[src/rtl/grid_pixel_gen.sv]
// grid_pixel_gen: 2-stage pixel compositor (scan position, mouse sprite, canvas, glyph, edit cursor and selection in; pixel_color/pixel_valid out)
module grid_pixel_gen #(
  parameter int CELL_LOG2 = 5,
  parameter int H_BITS = 10,
  parameter int V_BITS = 9,
  parameter int BLINK_FRAMES = 30,
  parameter logic [11:0] GRID_COLOR = 12'h333,
  parameter logic [11:0] CUR_COLOR = 12'h0df,
  parameter logic [11:0] FG_COLOR = 12'hddd,
  parameter logic [11:0] BG_COLOR = 12'h000,
  parameter logic [11:0] SEL_COLOR = 12'h024,
  localparam int CX_W = H_BITS - CELL_LOG2,
  localparam int CY_W = V_BITS - CELL_LOG2
) (
  input  logic              clk,
  input  logic              rst,
  input  logic              valid,
  input  logic              frame_start,
  input  logic [H_BITS-1:0] h_cnt,
  input  logic [V_BITS-1:0] v_cnt,
  input  logic              mouse_en,
  input  logic [11:0]       mouse_pixel,
  input  logic              canvas_pixel,
  input  logic              word_en,
  input  logic              word_pixel,
  input  logic              editing,
  input  logic [CX_W-1:0]   edit_x,
  input  logic [CY_W-1:0]   edit_y,
  input  logic [H_BITS-1:0] mouse_x,
  input  logic [V_BITS-1:0] mouse_y,
  input  logic              sel_start,
  input  logic              sel_clear,
  output logic [11:0]       pixel_color,
  output logic              pixel_valid
);
  localparam int BW = BLINK_FRAMES > 1 ? $clog2(BLINK_FRAMES) : 1;
  localparam logic [BW-1:0] B_LAST = BW'(BLINK_FRAMES > 0 ? BLINK_FRAMES - 1 : 0);
  logic [CX_W-1:0] cx, mcx, ax, sx_lo, sx_hi;
  logic [CY_W-1:0] cy, mcy, ay, sy_lo, sy_hi;
  logic [CELL_LOG2-1:0] ph, pv;
  logic [BW-1:0] blink_cnt;
  logic blink_on, edit_q, sel_active, edit_rise;
  logic border, in_edit, in_mouse, in_sel;
  logic v1, me1, cp1, we1, wp1, ed1, bo1, b1, ie1, im1, is1;
  logic [11:0] mp1, color;
  assign cx = h_cnt[H_BITS-1:CELL_LOG2];
  assign cy = v_cnt[V_BITS-1:CELL_LOG2];
  assign mcx = mouse_x[H_BITS-1:CELL_LOG2];
  assign mcy = mouse_y[V_BITS-1:CELL_LOG2];
  assign ph = h_cnt[CELL_LOG2-1:0];
  assign pv = v_cnt[CELL_LOG2-1:0];
  assign sx_lo = ax < mcx ? ax : mcx;
  assign sx_hi = ax < mcx ? mcx : ax;
  assign sy_lo = ay < mcy ? ay : mcy;
  assign sy_hi = ay < mcy ? mcy : ay;
  assign edit_rise = editing & ~edit_q;
  assign border = ~|ph | &ph | ~|pv | &pv;
  assign in_edit = cx == edit_x && cy == edit_y;
  assign in_mouse = cx == mcx && cy == mcy;
  assign in_sel = sel_active && cx >= sx_lo && cx <= sx_hi && cy >= sy_lo && cy <= sy_hi;
  always_comb begin
    color = !v1 ? 12'h000 :
            me1 ? mp1 :
            (ed1 && ie1) ? (b1 ? (bo1 ? CUR_COLOR : GRID_COLOR) : (cp1 ? FG_COLOR : BG_COLOR)) :
            b1 ? ((!ed1 && im1) ? CUR_COLOR : GRID_COLOR) :
            (we1 && wp1) ? FG_COLOR :
            (!ed1 && is1) ? SEL_COLOR : BG_COLOR;
  end
  always_ff @(posedge clk) begin
    if (rst) begin
      blink_cnt <= '0;
      blink_on <= 1'b1;
      edit_q <= 1'b0;
      sel_active <= 1'b0;
      ax <= '0;
      ay <= '0;
      {v1, me1, cp1, we1, wp1, ed1, bo1, b1, ie1, im1, is1} <= '0;
      mp1 <= '0;
      pixel_color <= '0;
      pixel_valid <= 1'b0;
    end else begin
      edit_q <= editing;
      if (edit_rise || BLINK_FRAMES == 0) begin
        blink_cnt <= '0;
        blink_on <= 1'b1;
      end else if (frame_start) begin
        blink_cnt <= blink_cnt == B_LAST ? '0 : blink_cnt + 1'b1;
        if (blink_cnt == B_LAST) blink_on <= ~blink_on;
      end
      if (sel_clear) sel_active <= 1'b0;
      else if (sel_start) begin
        ax <= mcx;
        ay <= mcy;
        sel_active <= 1'b1;
      end
      {v1, me1, cp1, we1, wp1, ed1, bo1} <= {valid, mouse_en, canvas_pixel, word_en, word_pixel, editing, blink_on};
      {b1, ie1, im1, is1} <= {border, in_edit, in_mouse, in_sel};
      mp1 <= mouse_pixel;
      pixel_color <= color;
      pixel_valid <= v1;
    end
  end
endmodule

[config.mk]
export PLATFORM = ihp-sg13g2
export DESIGN_NAME = grid_pixel_gen
export DESIGN_NICKNAME = d
export VERILOG_FILES = /design/src/rtl/grid_pixel_gen.sv
export SDC_FILE = /design/constraint.sdc
export NUM_CORES = 1
export LEC_CHECK = 0
export ABC_AREA = 1
export CAP_MARGIN = 40
export CORE_ASPECT_RATIO = 1.75
export CORE_MARGIN = 30
export CORE_UTILIZATION = 60
export DETAILED_ROUTE_END_ITERATION = 10
export DONT_BUFFER_PORTS = 1
export HOLD_SLACK_MARGIN = 0.15
export PLACE_DENSITY_LB_ADDON = 0.15
export SYNTH_ARGS = -nofsm -noshare
export SYNTH_HDL_FRONTEND = slang
export SYNTH_SLANG_ARGS = --single-unit
[constraint.sdc]
create_clock -name clk -period 2.1 [get_ports clk]
set_clock_uncertainty 0.15 [all_clocks]
set_input_delay 0.105 -clock clk [delete_from_list [all_inputs] [get_ports clk]]
set_output_delay 0.105 -clock clk [all_outputs]
set_load 0.01 [all_outputs]
---- Yosys cells after proc, flatten, opt, wreduce, memory -nomap -nowiden ----
Cells that the tools add are included.
Widths: inputs -> output; s select.
storage, ports and cells
  output and inout bits ................... 13
  logic and storage cells ................. 75
  register bits ........................... 52
  bits of input ports ..................... 70
operators by class
  equal/unequal tests ..................... 5
  magnitude comparators ................... 6
  bitwise gates (word level) .............. 8
  add/subtract/negate cells ............... 1
  mux-type cells .......................... 14
  reductions and logical operators ........ 22
operators by type and width
  cell                 count
  $mux 12              6
  $mux 10              2
  $mux 5               3
  $eq 5x5->1           2
  $logic_and 1x1->1    10
  $reduce_and 5->1     2
  $reduce_or 5->1      2
  $eq 4x4->1           2
  $mux 4               2
  $mux 6               1
  $reduce_or 2->1      3
  $add 5x1->5 const B  1
  $eq 5x5->1 const B   1
  $ge 5x5->1           1
  $le 5x5->1           1
  $lt 5x5->1           1
  $ge 4x4->1           1
  $le 4x4->1           1
  $lt 4x4->1           1
  $not 1->1            4
  $reduce_and 2->1     2
  $logic_not 1->1      3
  $or 1x1->1           3
  $and 1x1->1          1

---- Longest topological paths before layout ----
Gate-level depths: netlist of run 1.
  depth after elaboration ................. 7
  depth in mapped cells ................... 15

---- Least setup slack after synthesis of run 1 ----
OpenSTA, ideal clock, no wires.
  path type ............................... reg2reg
  start point ............................. reg ax[3]
  end point ............................... reg is1
  setup time .............................. 0.121 ns
  required time ........................... 1.829 ns
  stages on the path, launching flop included .. 15
  path buffers ............................ 0
  arrival time ............................ 0.966 ns
  clock period less this slack ............ 1.237 ns
  setup slack ............................. 0.863 ns
  cell sequence ........................... dfrbpq_1 inv_1 nand2_1 o21ai_1 nor2_2 nand2_2 nand2_2 nand2_1 o21ai_1 nor2_1 nor2_2 nand2_1 nand2_1 nand2_1 nor2_1
between the ends
  cells in the longest elaborated chain, start to end .. 7
ends and longest elaborated chain
  what                               RTL line  text
  from (decl)                        38        logic [CX_W-1:0] cx, mcx, ax, sx_lo, sx_hi;
  from (signal assigned)             92        ax <= mcx;
  $lt 5x5->1                         52, 53
  $mux 5                             52        assign sx_lo = ax < mcx ? ax : mcx;
  $ge 5x5->1                         60        assign in_sel = sel_active && cx >= sx_lo && cx <= sx_hi && cy >= sy_lo && cy <= sy_hi;
  $logic_and 1x1->1                  60
  $logic_and 1x1->1 * (3 in series)  60
  to (signal assigned)               97        {b1, ie1, im1, is1} <= {border, in_edit, in_mouse, in_sel};
  to (decl)                          44        logic v1, me1, cp1, we1, wp1, ed1, bo1, b1, ie1, im1, is1;
Every way passes the cells marked *; elsewhere a longest branch is shown, timed or not.
A chain may end at the register's enable or synchronous reset.

---- Worst setup path in the final report of run 1 ----
  start point ............................. in mouse_y[7]
  end point ............................... reg is1
between the ends
  cells in the longest elaborated chain, start to end .. 5
ends and longest elaborated chain
  what                 RTL line  text
  from (decl)          30        input logic [V_BITS-1:0] mouse_y,
  $lt 4x4->1           54, 55
  $mux 4               54        assign sy_lo = ay < mcy ? ay : mcy;
  $ge 4x4->1           60
  $logic_and 1x1->1    60
  $logic_and 1x1->1 *  60
Marks and branches as above.

==> reports/qor.txt, run 1 <==
Antenna violations before repair: 0
Area Overhead vs Synth: 29.8%
CP Class: input pin to flip-flop
Arrival time worst endpoint: 1980 ps
Worst Hold Class: flip-flop to flip-flop
Die height: 180 µm
Cells after Synth: 344
Fin nets: 536
Top post-synthesis cells by area: dfrbpq_1, nand2_1, a21oi_1
Power per Cell Area: 307 nW/µm²
Critical Path Source Type: input pin
Port bufs: 0
Relative slew margins: 89.9%
Htree depth: 3
Number of distinct library cells after synthesis: 23
Leakage: 142 nW
Seq/Total Area, Yosys: 51.2%
Synthesized cell area: 4980 µm²
Post-route ant nets: 0
Max Cap Viol: 0
Ys flop type: dfrbpq_1
Max-slew violations: 0
Most frequent cell after synthesis: nand2_1
Crit-path max FO: 3
Root buf cell: buf_4
Final period util: 96.4%
Fin. Hold Viols: 0
Clock slew at reported path FFs: 50 ps
Clock network latency to the later pin of the worst-skew pair: 230 ps
CTS tree: built
CTS Sinks: 52
Outcome: complete, no violations
Maximum VDD drop: 4.04 mV
Slew @ Worst Pin: 252 ps
CTS Buf Count: 9
Rows: 31
Flop2flop setup slack: 110 ps
Design area: 6460 µm²
Post-synth top cells: nand2_1, dfrbpq_1, inv_1
Max-fanout violation count: 0
Overall power: 0.00198 W
CP Data Required Time: 2050 ps
Drt via density: 5.73
Setup violators final: 0
Die ar.: 23,200 µm²
GRT overflow: 0
Area after DPL: 5330 µm²
Core area: 7990 µm²
Setup crit end kind: flip-flop
GP Congestion: 0.535
Clock buffer depth: 2
Final min period: 2030 ps
Largest net degree at the start of global routing: 24
#FFs+latches synth: 52
Yosys top cell by area: dfrbpq_1
Synthesis warning total: 1
Yosys top cell area share: 51.2%
HPWL Detailed: 8090 µm
Vias in the first global route: 2,529
Synth Area per Inst: 14.5 µm²
Die width: 129 µm
Drt total wl: 11,100 µm
Initial Utilization: 62.3%
Share of layout cells above drive strength 1: 4.27%
Max frequency: 0.494 GHz
Routed via count: 2,682
Drt wl/cell: 23.6 µm
Diode count: 0
Fin Setup TNS: 0 ps
Num tapcells: 0
Drc violations: 0
DR iter-0 viols: 175
DR pass1 iterations: 4
Tot GR Track Use: 6.61%
Global-route wire length before repair: 16,800 µm
I/O pins: 83
==> critical path, stage by stage <==
cell,delay (ps)
dlygate4sd3_1,370
inv_1,60
nand2_1,40
o21ai_1,50
o21ai_1,140
nand2_2,90
a221oi_1,150
nor2_1,50
dlygate4sd3_1,380
nor2_1,50
dlygate4sd3_1,370
nand2_1,50
nor2_1,60
==> cells in the final DEF, fill, tap and decap left out, drive strengths merged <==
cell	n
a22oi	9
nand2	64
tiehi	52
nand3	16
nor4	4
nor2	37
nor3	7
xnor2	6
dfrbpq	52
nand4	4
xor2	3
dlygate4sd3	57
nand2b	2
nor2b	21
and2	2
buf	20
inv	46
a221oi	3
a21oi	35
o21ai	28
==> area by class of cell <==
| class | instances | area, µm² |
|---|---|---|
| clock buffer | 9 | 131 |
| sequential | 52 | 2550 |
| inverter | 42 | 241 |
| clock inverter | 4 | 21.8 |
| fill | 304 | 1530 |
| multi-input combinational | 241 | 2120 |
| timing repair buffer | 68 | 1010 |
| tie | 52 | 377 |
==> routing by layer <==
metal	track usage (%)	part of all wire (%)	wire (µm)	vias up
Metal3	8.09	35	3840	129
Metal4	0.733	7.8	861	0
Metal5	0	0	0	-
Metal1	-	-	-	1368
Metal2	18.7	57	6350	1185
==> power breakdown <==
part | switching (W) | internal [W] | total [W]
clock | 0.000196 | 0.000164 | 0.000360
combinational | 0.000114 | 0.000118 | 0.000232
sequential | 0.0000168 | 0.00137 | 0.00139
total | 0.000327 | 0.00165 | 0.00198
==> path summary, 6_finish.rpt <==
| kind | end | cells past startpoint | startpoint |
|---|---|---|---|
| setup reg to reg | is1$_SDFF_PP0_ | 11 | ay[1]$_SDFFE_PP0P_ |
| hold / removal | pixel_color[9]$_SDFF_PP0_ | 2 | mp1[9]$_SDFF_PP0_ |
| hold reg to reg | pixel_color[9]$_SDFF_PP0_ | 2 | mp1[9]$_SDFF_PP0_ |
| setup / recovery | is1$_SDFF_PP0_ | 13 | mouse_y[7] |
==> what timing repair did <==
action / 4_1_cts / 5_1_grt
endpoints found under the hold margin: 46 / 0
hold buffers: 57 / 0
resized for setup: 0 / 2
setup buffers: 0 / 1
setup endpoints to repair: 0 / 1
==> cell families (layout without fill, tap and decap cells) <==
group | after synthesis | in the layout | share of synthesized area (%)
and+or+nand+nor | 157 | 157 | 25.7
xor gates and xnor gates | 9 | 9 | 2.63
AOI/OAI and AO/OA | 75 | 75 | 14.3
buffers and inverters | 50 | 123 | 6.02
DFF | 52 | 52 | 51.2
other | 1 | 52 | 0.146
==> through the flow <==
stage               hold WS [ps]  setup WS (ps)  cells  util [%]
floorplan                   13.7            863    395         -
global placement            18.6            606    393      66.7
detailed placement          20.1            571    393      66.7
CTS                          152           74.1    463      80.3
global route                 166          -10.2    468      80.8
finish                       152           74.7    468      80.8
==> flip-flops by register name, summed over array words and instances (netlist names), 4 cells and up <==
| signal | count |
|---|---|
| ay | 4 |
| blink_cnt | 5 |
| pixel_color | 12 |
| mp1 | 12 |
| ax | 5 |
Note: power is estimated with default switching activity, not from simulation.
==> run 2: changes to the inputs <==
--- a/config.mk
+++ b/config.mk
@@ -13,6 +13,7 @@
 export DETAILED_ROUTE_END_ITERATION = 10
 export DONT_BUFFER_PORTS = 1
 export HOLD_SLACK_MARGIN = 0.15
+export MAX_ROUTING_LAYER = Metal4
 export PLACE_DENSITY_LB_ADDON = 0.15
 export SYNTH_ARGS = -nofsm -noshare
 export SYNTH_HDL_FRONTEND = slang
==> constraint.sdc (replaced) <==
create_clock -name clk -period 2.1 [get_ports clk]
set_clock_uncertainty 0.15 [all_clocks]
set_input_delay 0.21 -clock clk [delete_from_list [all_inputs] [get_ports clk]]
set_output_delay 0.21 -clock clk [all_outputs]
set_load 0.01 [all_outputs]
==> run 2 against run 1 <==
Effect of this change:
- register-to-register slack better by 410 ps
- clock power up 2%
- critical path depth down 4
- die area unchanged
- first-iteration DRC count up 11%
- global-route usage up 2.4 points
- via count down 3.1%
- flip-flop and latch count unchanged
- design area down 2.7%
==> reports/qor.txt, run 2 (synthesis results as in run 1) <==
Flop2flop setup slack: 520 ps (+410 ps)
Relative slew margins: 88.2% (-1.8 points)
Drt total wl: 11,000 µm (-0.77%)
HPWL Detailed: 8100 µm (+0.12%)
Die width: 129 µm (unchanged)
Final min period: 1910 ps (-117 ps)
Final hold slack: 158 ps (+5.76 ps)
Fin. Hold Viols: 0 (unchanged)
Clock slew at reported path FFs: 50 ps (about the same)
Area Overhead vs Synth: 26.2%
Clock buffer depth: 2 (unchanged)
Critical path's top delay family: buffers and inverters
CP max stage cell: dlygate4sd3_1
DR iter-0 viols: 195 (+11%)
Die ar.: 23,200 µm² (unchanged)
Buf/Inv on CP: 5 (+1)
Global-route wire length before repair: 16,600 µm (-1.6%)
Design area: 6280 µm² (-2.7%)
Drt via density: 5.68 (-0.80%)
Max Cap Viol: 0 (unchanged)
Setup violators final: 0 (unchanged)
Drc violations: 0 (unchanged)
Die height: 180 µm (unchanged)
Largest registers: mp1: 12 flops, pixel_color: 12 flops
RSZ-0062 raised after global routing: false
Htree depth: 3 (unchanged)
Vias in the first global route: 2,384 (-5.7%)
CP Data Required Time: 2060 ps (about the same)
Max frequency: 0.524 GHz (+6.1%)
Leakage: 149 nW (+4.7%)
CTS Sinks: 52 (unchanged)
GRT overflow: 0 (unchanged)
Drt wl/cell: 24.0 µm (+1.6%)
Rows: 31 (unchanged)
Slew @ Worst Pin: 296 ps (+44.0 ps)
Maximum VDD drop: 3.53 mV (-13%)
Arrival time worst endpoint: 1870 ps (-110 ps)
DR pass1 iterations: 4 (unchanged)
Worst Hold Class: flip-flop to flip-flop
Crit path cell chain: dlygate4sd3_1 > buf_1 > buf_1 > inv_1 > o21ai_1 > a221oi_1 > nand4_1 > nor4_1 > dlygate4sd3_1
GP Congestion: 0.663 (+24%)
Global-route track usage on Metal3: 7.62% (-0.47 points)
CTS Buf Count: 9 (unchanged)
Largest net degree at the start of global routing: 25 (+4.2%)
Post-route ant nets: 0 (unchanged)
Fin util: 78.6% (-2.2 points)
Routing usage on Metal2: 18.9% (+0.23 points)
Leading cell type in the layout, fill and taps excluded: nand2_1
Share of layout cells above drive strength 1: 3.94% (-0.33 points)
Fin nets: 525 (-2.1%)
Max-fanout violation count: 0 (unchanged)
Fin Setup TNS: 0 ps (unchanged)
Final period util: 90.9% (-5.6 points)
Post CTS Setup Buffer Count: 0 (unchanged)
Diode count: 0 (unchanged)
Critical Path Source Type: input pin
Port bufs: 0 (unchanged)
GRT Max-Usage Layer: Metal2
Antenna violations before repair: 0 (unchanged)
Clock network latency to the later pin of the worst-skew pair: 220 ps (about the same)
Power per Cell Area: 314 nW/µm² (+2.2%)
Num tapcells: 0 (unchanged)
Area after DPL: 5330 µm² (unchanged)
Setup crit end kind: flip-flop
Core area: 7990 µm² (unchanged)
Metal4 Track Usage GR: 0.791% (+0.058 points)
I/O pins: 83 (unchanged)
Max stage delay on crit path: 400 ps (+20 ps)
Root buf cell: buf_4
Max-slew violations: 0 (unchanged)
Initial Utilization: 62.3% (unchanged)
CP Class: input pin to flip-flop
Layout fillers: 332 (+9.2%)
Outcome: complete, no violations
Tot GR Track Use: 8.99% (+2.4 points)
Crit-path max FO: 8 (+5)
Routed via count: 2,598 (-3.1%)
Most frequent cells in the layout: nand2_1, dfrbpq_1, tiehi
CTS tree: built
## run 2: changes by cell type in the layout (fill, tap and decap cells not counted)
cell,change
nand2_1,+1
dlygate4sd3_1,-10
buf_2,-1
nand2_2,-1
## run 2: worst min-delay path, stage by stage (launching register included)
cell,delay (ps)
dfrbpq_1,190
a21oi_1,50
nor3_1,40
## run 2: routing by layer
| metal | up-vias | wire length (µm) |
|---|---|---|
| Metal5 | - | 0 |
| Metal4 | 0 | 946 |
| Metal3 | 143 | 3620 |
| Metal2 | 1113 | 6400 |
| Metal1 | 1342 | - |
## run 2: power by group
group / total [W] / internal, W / switching, W
logic: 0.000215 / 0.000104 / 0.000111
registers: 0.00139 / 0.00137 / 0.0000169
clock network: 0.000366 / 0.000164 / 0.000202
## run 2: path summary, 6_finish.rpt
path / from / to / cells past startpoint
max: rst / ie1$_SDFF_PP0_ / 9
min: blink_cnt[4]$_SDFFE_PP0P_ / blink_cnt[4]$_SDFFE_PP0P_ / 2
max reg2reg: ax[3]$_SDFFE_PP0P_ / is1$_SDFF_PP0_ / 15
min reg2reg: blink_cnt[4]$_SDFFE_PP0P_ / blink_cnt[4]$_SDFFE_PP0P_ / 2
## run 2: metrics by stage
stage,setup slack [ps],power (W),std cells
after floorplan,855,0.00152,395
after global placement,604,0.00155,393
after detailed placement,562,0.00155,393
after CTS,60.2,0.00197,453
after global routing,85.1,0.00204,457
final,192,0.00197,457
## run 2: area by class of cell
class	count	area, µm²	area share, %
tie cells	52	377	6.01
flip-flops and latches	52	2550	40.6
multi-input cells	241	2120	33.8
clock inverters	4	21.8	0.347
inverters	42	241	3.84
clock buffers	9	131	2.08
repair buffers	57	840	13.4
## run 2: what timing repair did
| item | in CTS | in global routing |
|---|---|---|
| hold endpoints to repair | 41 | 0 |
| hold buffers | 47 | 0 |
| gates resized for setup | 0 | 0 |
==> run 3: changes to the inputs <==
--- a/config.mk
+++ b/config.mk
@@ -8,7 +8,7 @@
 export ABC_AREA = 1
 export CAP_MARGIN = 40
 export CORE_ASPECT_RATIO = 1.75
-export CORE_MARGIN = 30
+export CORE_MARGIN = 20
 export CORE_UTILIZATION = 60
 export DETAILED_ROUTE_END_ITERATION = 10
 export DONT_BUFFER_PORTS = 1
==> run 3 against run 2 <==
Effect of this change:
- critical endpoint is now b1$_SDFF_PP0_
- first-iteration DRC count shrank 0.51%
- routed wire length down 6.1%
- largest power group unchanged
- critical path type unchanged
- worst hold slack got worse by 12 ps
- setup slack got worse by 42 ps
- count of clock-buffer cells in the layout unchanged
==> reports/qor.txt, run 3 (synthesis results as in run 1) <==
CTS Sinks: 52 (unchanged)
Maximum VDD drop: 2.88 mV (-18%)
Worst Hold End: bo1$_SDFF_PP0_
Setup violators final: 0 (unchanged)
Core area: 8040 µm² (+0.70%)
Antenna violations before repair: 0 (unchanged)
Final hold slack: 146 ps (-11.6 ps)
Clock slew at reported path FFs: 50 ps (about the same)
DR pass1 iterations: 5 (+1)
Relative slew margins: 92.3% (+4.1 points)
Cells on worst reg2reg path: 15 (unchanged)
Root buf cell: buf_4
Num tapcells: 0 (unchanged)
Layout fillers: 331 (-0.30%)
Worst r2r src: ax[3]$_SDFFE_PP0P_
Die ar.: 17,500 µm² (-25%)
Setup crit end kind: flip-flop
Leakage: 151 nW (+1.3%)
CTS Buf Count: 9 (unchanged)
Fin. Hold Viols: 0 (unchanged)
Vias in the first global route: 2,387 (+0.13%)
DR iter-0 viols: 194 (-0.51%)
Hold_sp: blink_on$_SDFFE_PP1P_
Initial Utilization: 61.9% (-0.44 points)
CP Class: input pin to flip-flop
Drt total wl: 10,300 µm (-6.1%)
Clock buffer depth: 2 (unchanged)
Largest registers: mp1: 12 flops, pixel_color: 12 flops
Diode count: 0 (unchanged)
CTS tree: built
Final min period: 1950 ps (+42.5 ps)
Tot GR Track Use: 11.6% (+2.6 points)
Fin Setup TNS: 0 ps (unchanged)
Flop2flop setup slack: 530 ps (about the same)
Drt via density: 5.72 (+0.61%)
Max Cap Viol: 0 (unchanged)
Arrival time worst endpoint: 1910 ps (+40 ps)
RSZ-0062 raised after global routing: false
Drc violations: 0 (unchanged)
Share of layout cells above drive strength 1: 3.95% (+0.0086 points)
Area occupied by multi-input gates: 2120 µm² (unchanged)
Die width: 109 µm (-16%)
Post CTS Setup Buffer Count: 0 (unchanged)
Fin nets: 524 (-0.19%)
Area Overhead vs Synth: 26.1%
GRT overflow: 0 (unchanged)
Largest net degree at the start of global routing: 24 (-4.0%)
Die height: 160 µm (-11%)
CP Data Required Time: 2060 ps (about the same)
Post-route ant nets: 0 (unchanged)
Crit-path max FO: 2 (-6)
Final period util: 92.9% (+2.0 points)
Max-slew violations: 0 (unchanged)
I/O pins: 83 (unchanged)
Power per Cell Area: 314 nW/µm² (about the same)
Outcome: complete, no violations
Slew @ Worst Pin: 194 ps (-102 ps)
GP Congestion: 0.695 (+4.8%)
FF/Latch Area: 2550 µm² (unchanged)
Cells on Worst Hold Path: 2 (unchanged)
Max-fanout violation count: 0 (unchanged)
Global-route wire length before repair: 15,700 µm (-5.2%)
Leading cell type in the layout, fill and taps excluded: nand2_1
Htree depth: 3 (unchanged)
Most frequent cells in the layout: nand2_1, dfrbpq_1, tiehi
R2R Path End: is1$_SDFF_PP0_
Drt wl/cell: 22.6 µm (-5.9%)
HPWL Detailed: 7420 µm (-8.5%)
Port bufs: 0 (unchanged)
Rows: 31 (unchanged)
Max frequency: 0.513 GHz (-2.2%)
Clock network latency to the later pin of the worst-skew pair: 230 ps (about the same)
Worst Hold Class: flip-flop to flip-flop
Critical Path Source Type: input pin
Routed via count: 2,608 (+0.38%)
run 3: how the worst max path moves through the flow:
stage / from / to / slack, ps / cells past startpoint
5_1_grt: v_cnt[0] / b1$_SDFF_PP0_ / 90 / 7
3_3_place_gp: ax[3]$_SDFFE_PP0P_ / is1$_SDFF_PP0_ / 600 / 15
6_report: v_cnt[0] / b1$_SDFF_PP0_ / 150 / 7
2_1_floorplan: mouse_x[9] / is1$_SDFF_PP0_ / 850 / 12
4_1_cts: rst / ie1$_SDFF_PP0_ / 110 / 7
3_5_place_dp: ax[3]$_SDFFE_PP0P_ / is1$_SDFF_PP0_ / 570 / 15
run 3: area by class of cell:
type,instances,area share (%)
inverters,42,3.85
repair buffers,56,13.3
tie cells,52,6.02
flip-flops and latches,52,40.6
multi-input cells,241,33.8
clock inverters,4,0.347
clock buffers,9,2.08
run 3: power by group:
group / internal, W / total, W / switching [W]
clock: 0.000164 / 0.000364 / 0.000200
combinational: 0.000104 / 0.000216 / 0.000112
sequential: 0.00137 / 0.00139 / 0.0000167
run 3: repair_timing:
| item | CTS | global route |
|---|---|---|
| hold endpoints to repair | 43 | 0 |
| gates resized for setup | 0 | 0 |
| hold buffers | 47 | 0 |
run 3: stage by stage:
stage	util [%]	setup slack (ps)	std cells	instance area (µm²)	total power (W)
after detailed placement	66.3	572	393	5330	0.00155
after global placement	66.3	601	393	5330	0.00155
after floorplan	-	855	395	5350	0.00152
final	78.0	149	456	6270	0.00197
after CTS	77.7	112	453	6250	0.00197
after global routing	78.0	89.1	456	6270	0.00203
run 3: critical path, stage by stage:
cell and delay, ps:
dlygate4sd3_1 380, nand2_1 40, dlygate4sd3_1 370, o21ai_1 50, dlygate4sd3_1 390, a21oi_1 80
dlygate4sd3_1 380
run 3: routing by layer:
metal	wire, µm	track usage, %	up-vias	part of all wire [%]
Metal1	-	-	1339	-
Metal2	6060	25.5	1145	59
Metal3	3440	9.40	124	33
Metal4	798	0.834	0	7.7
Metal5	0	-	-	0
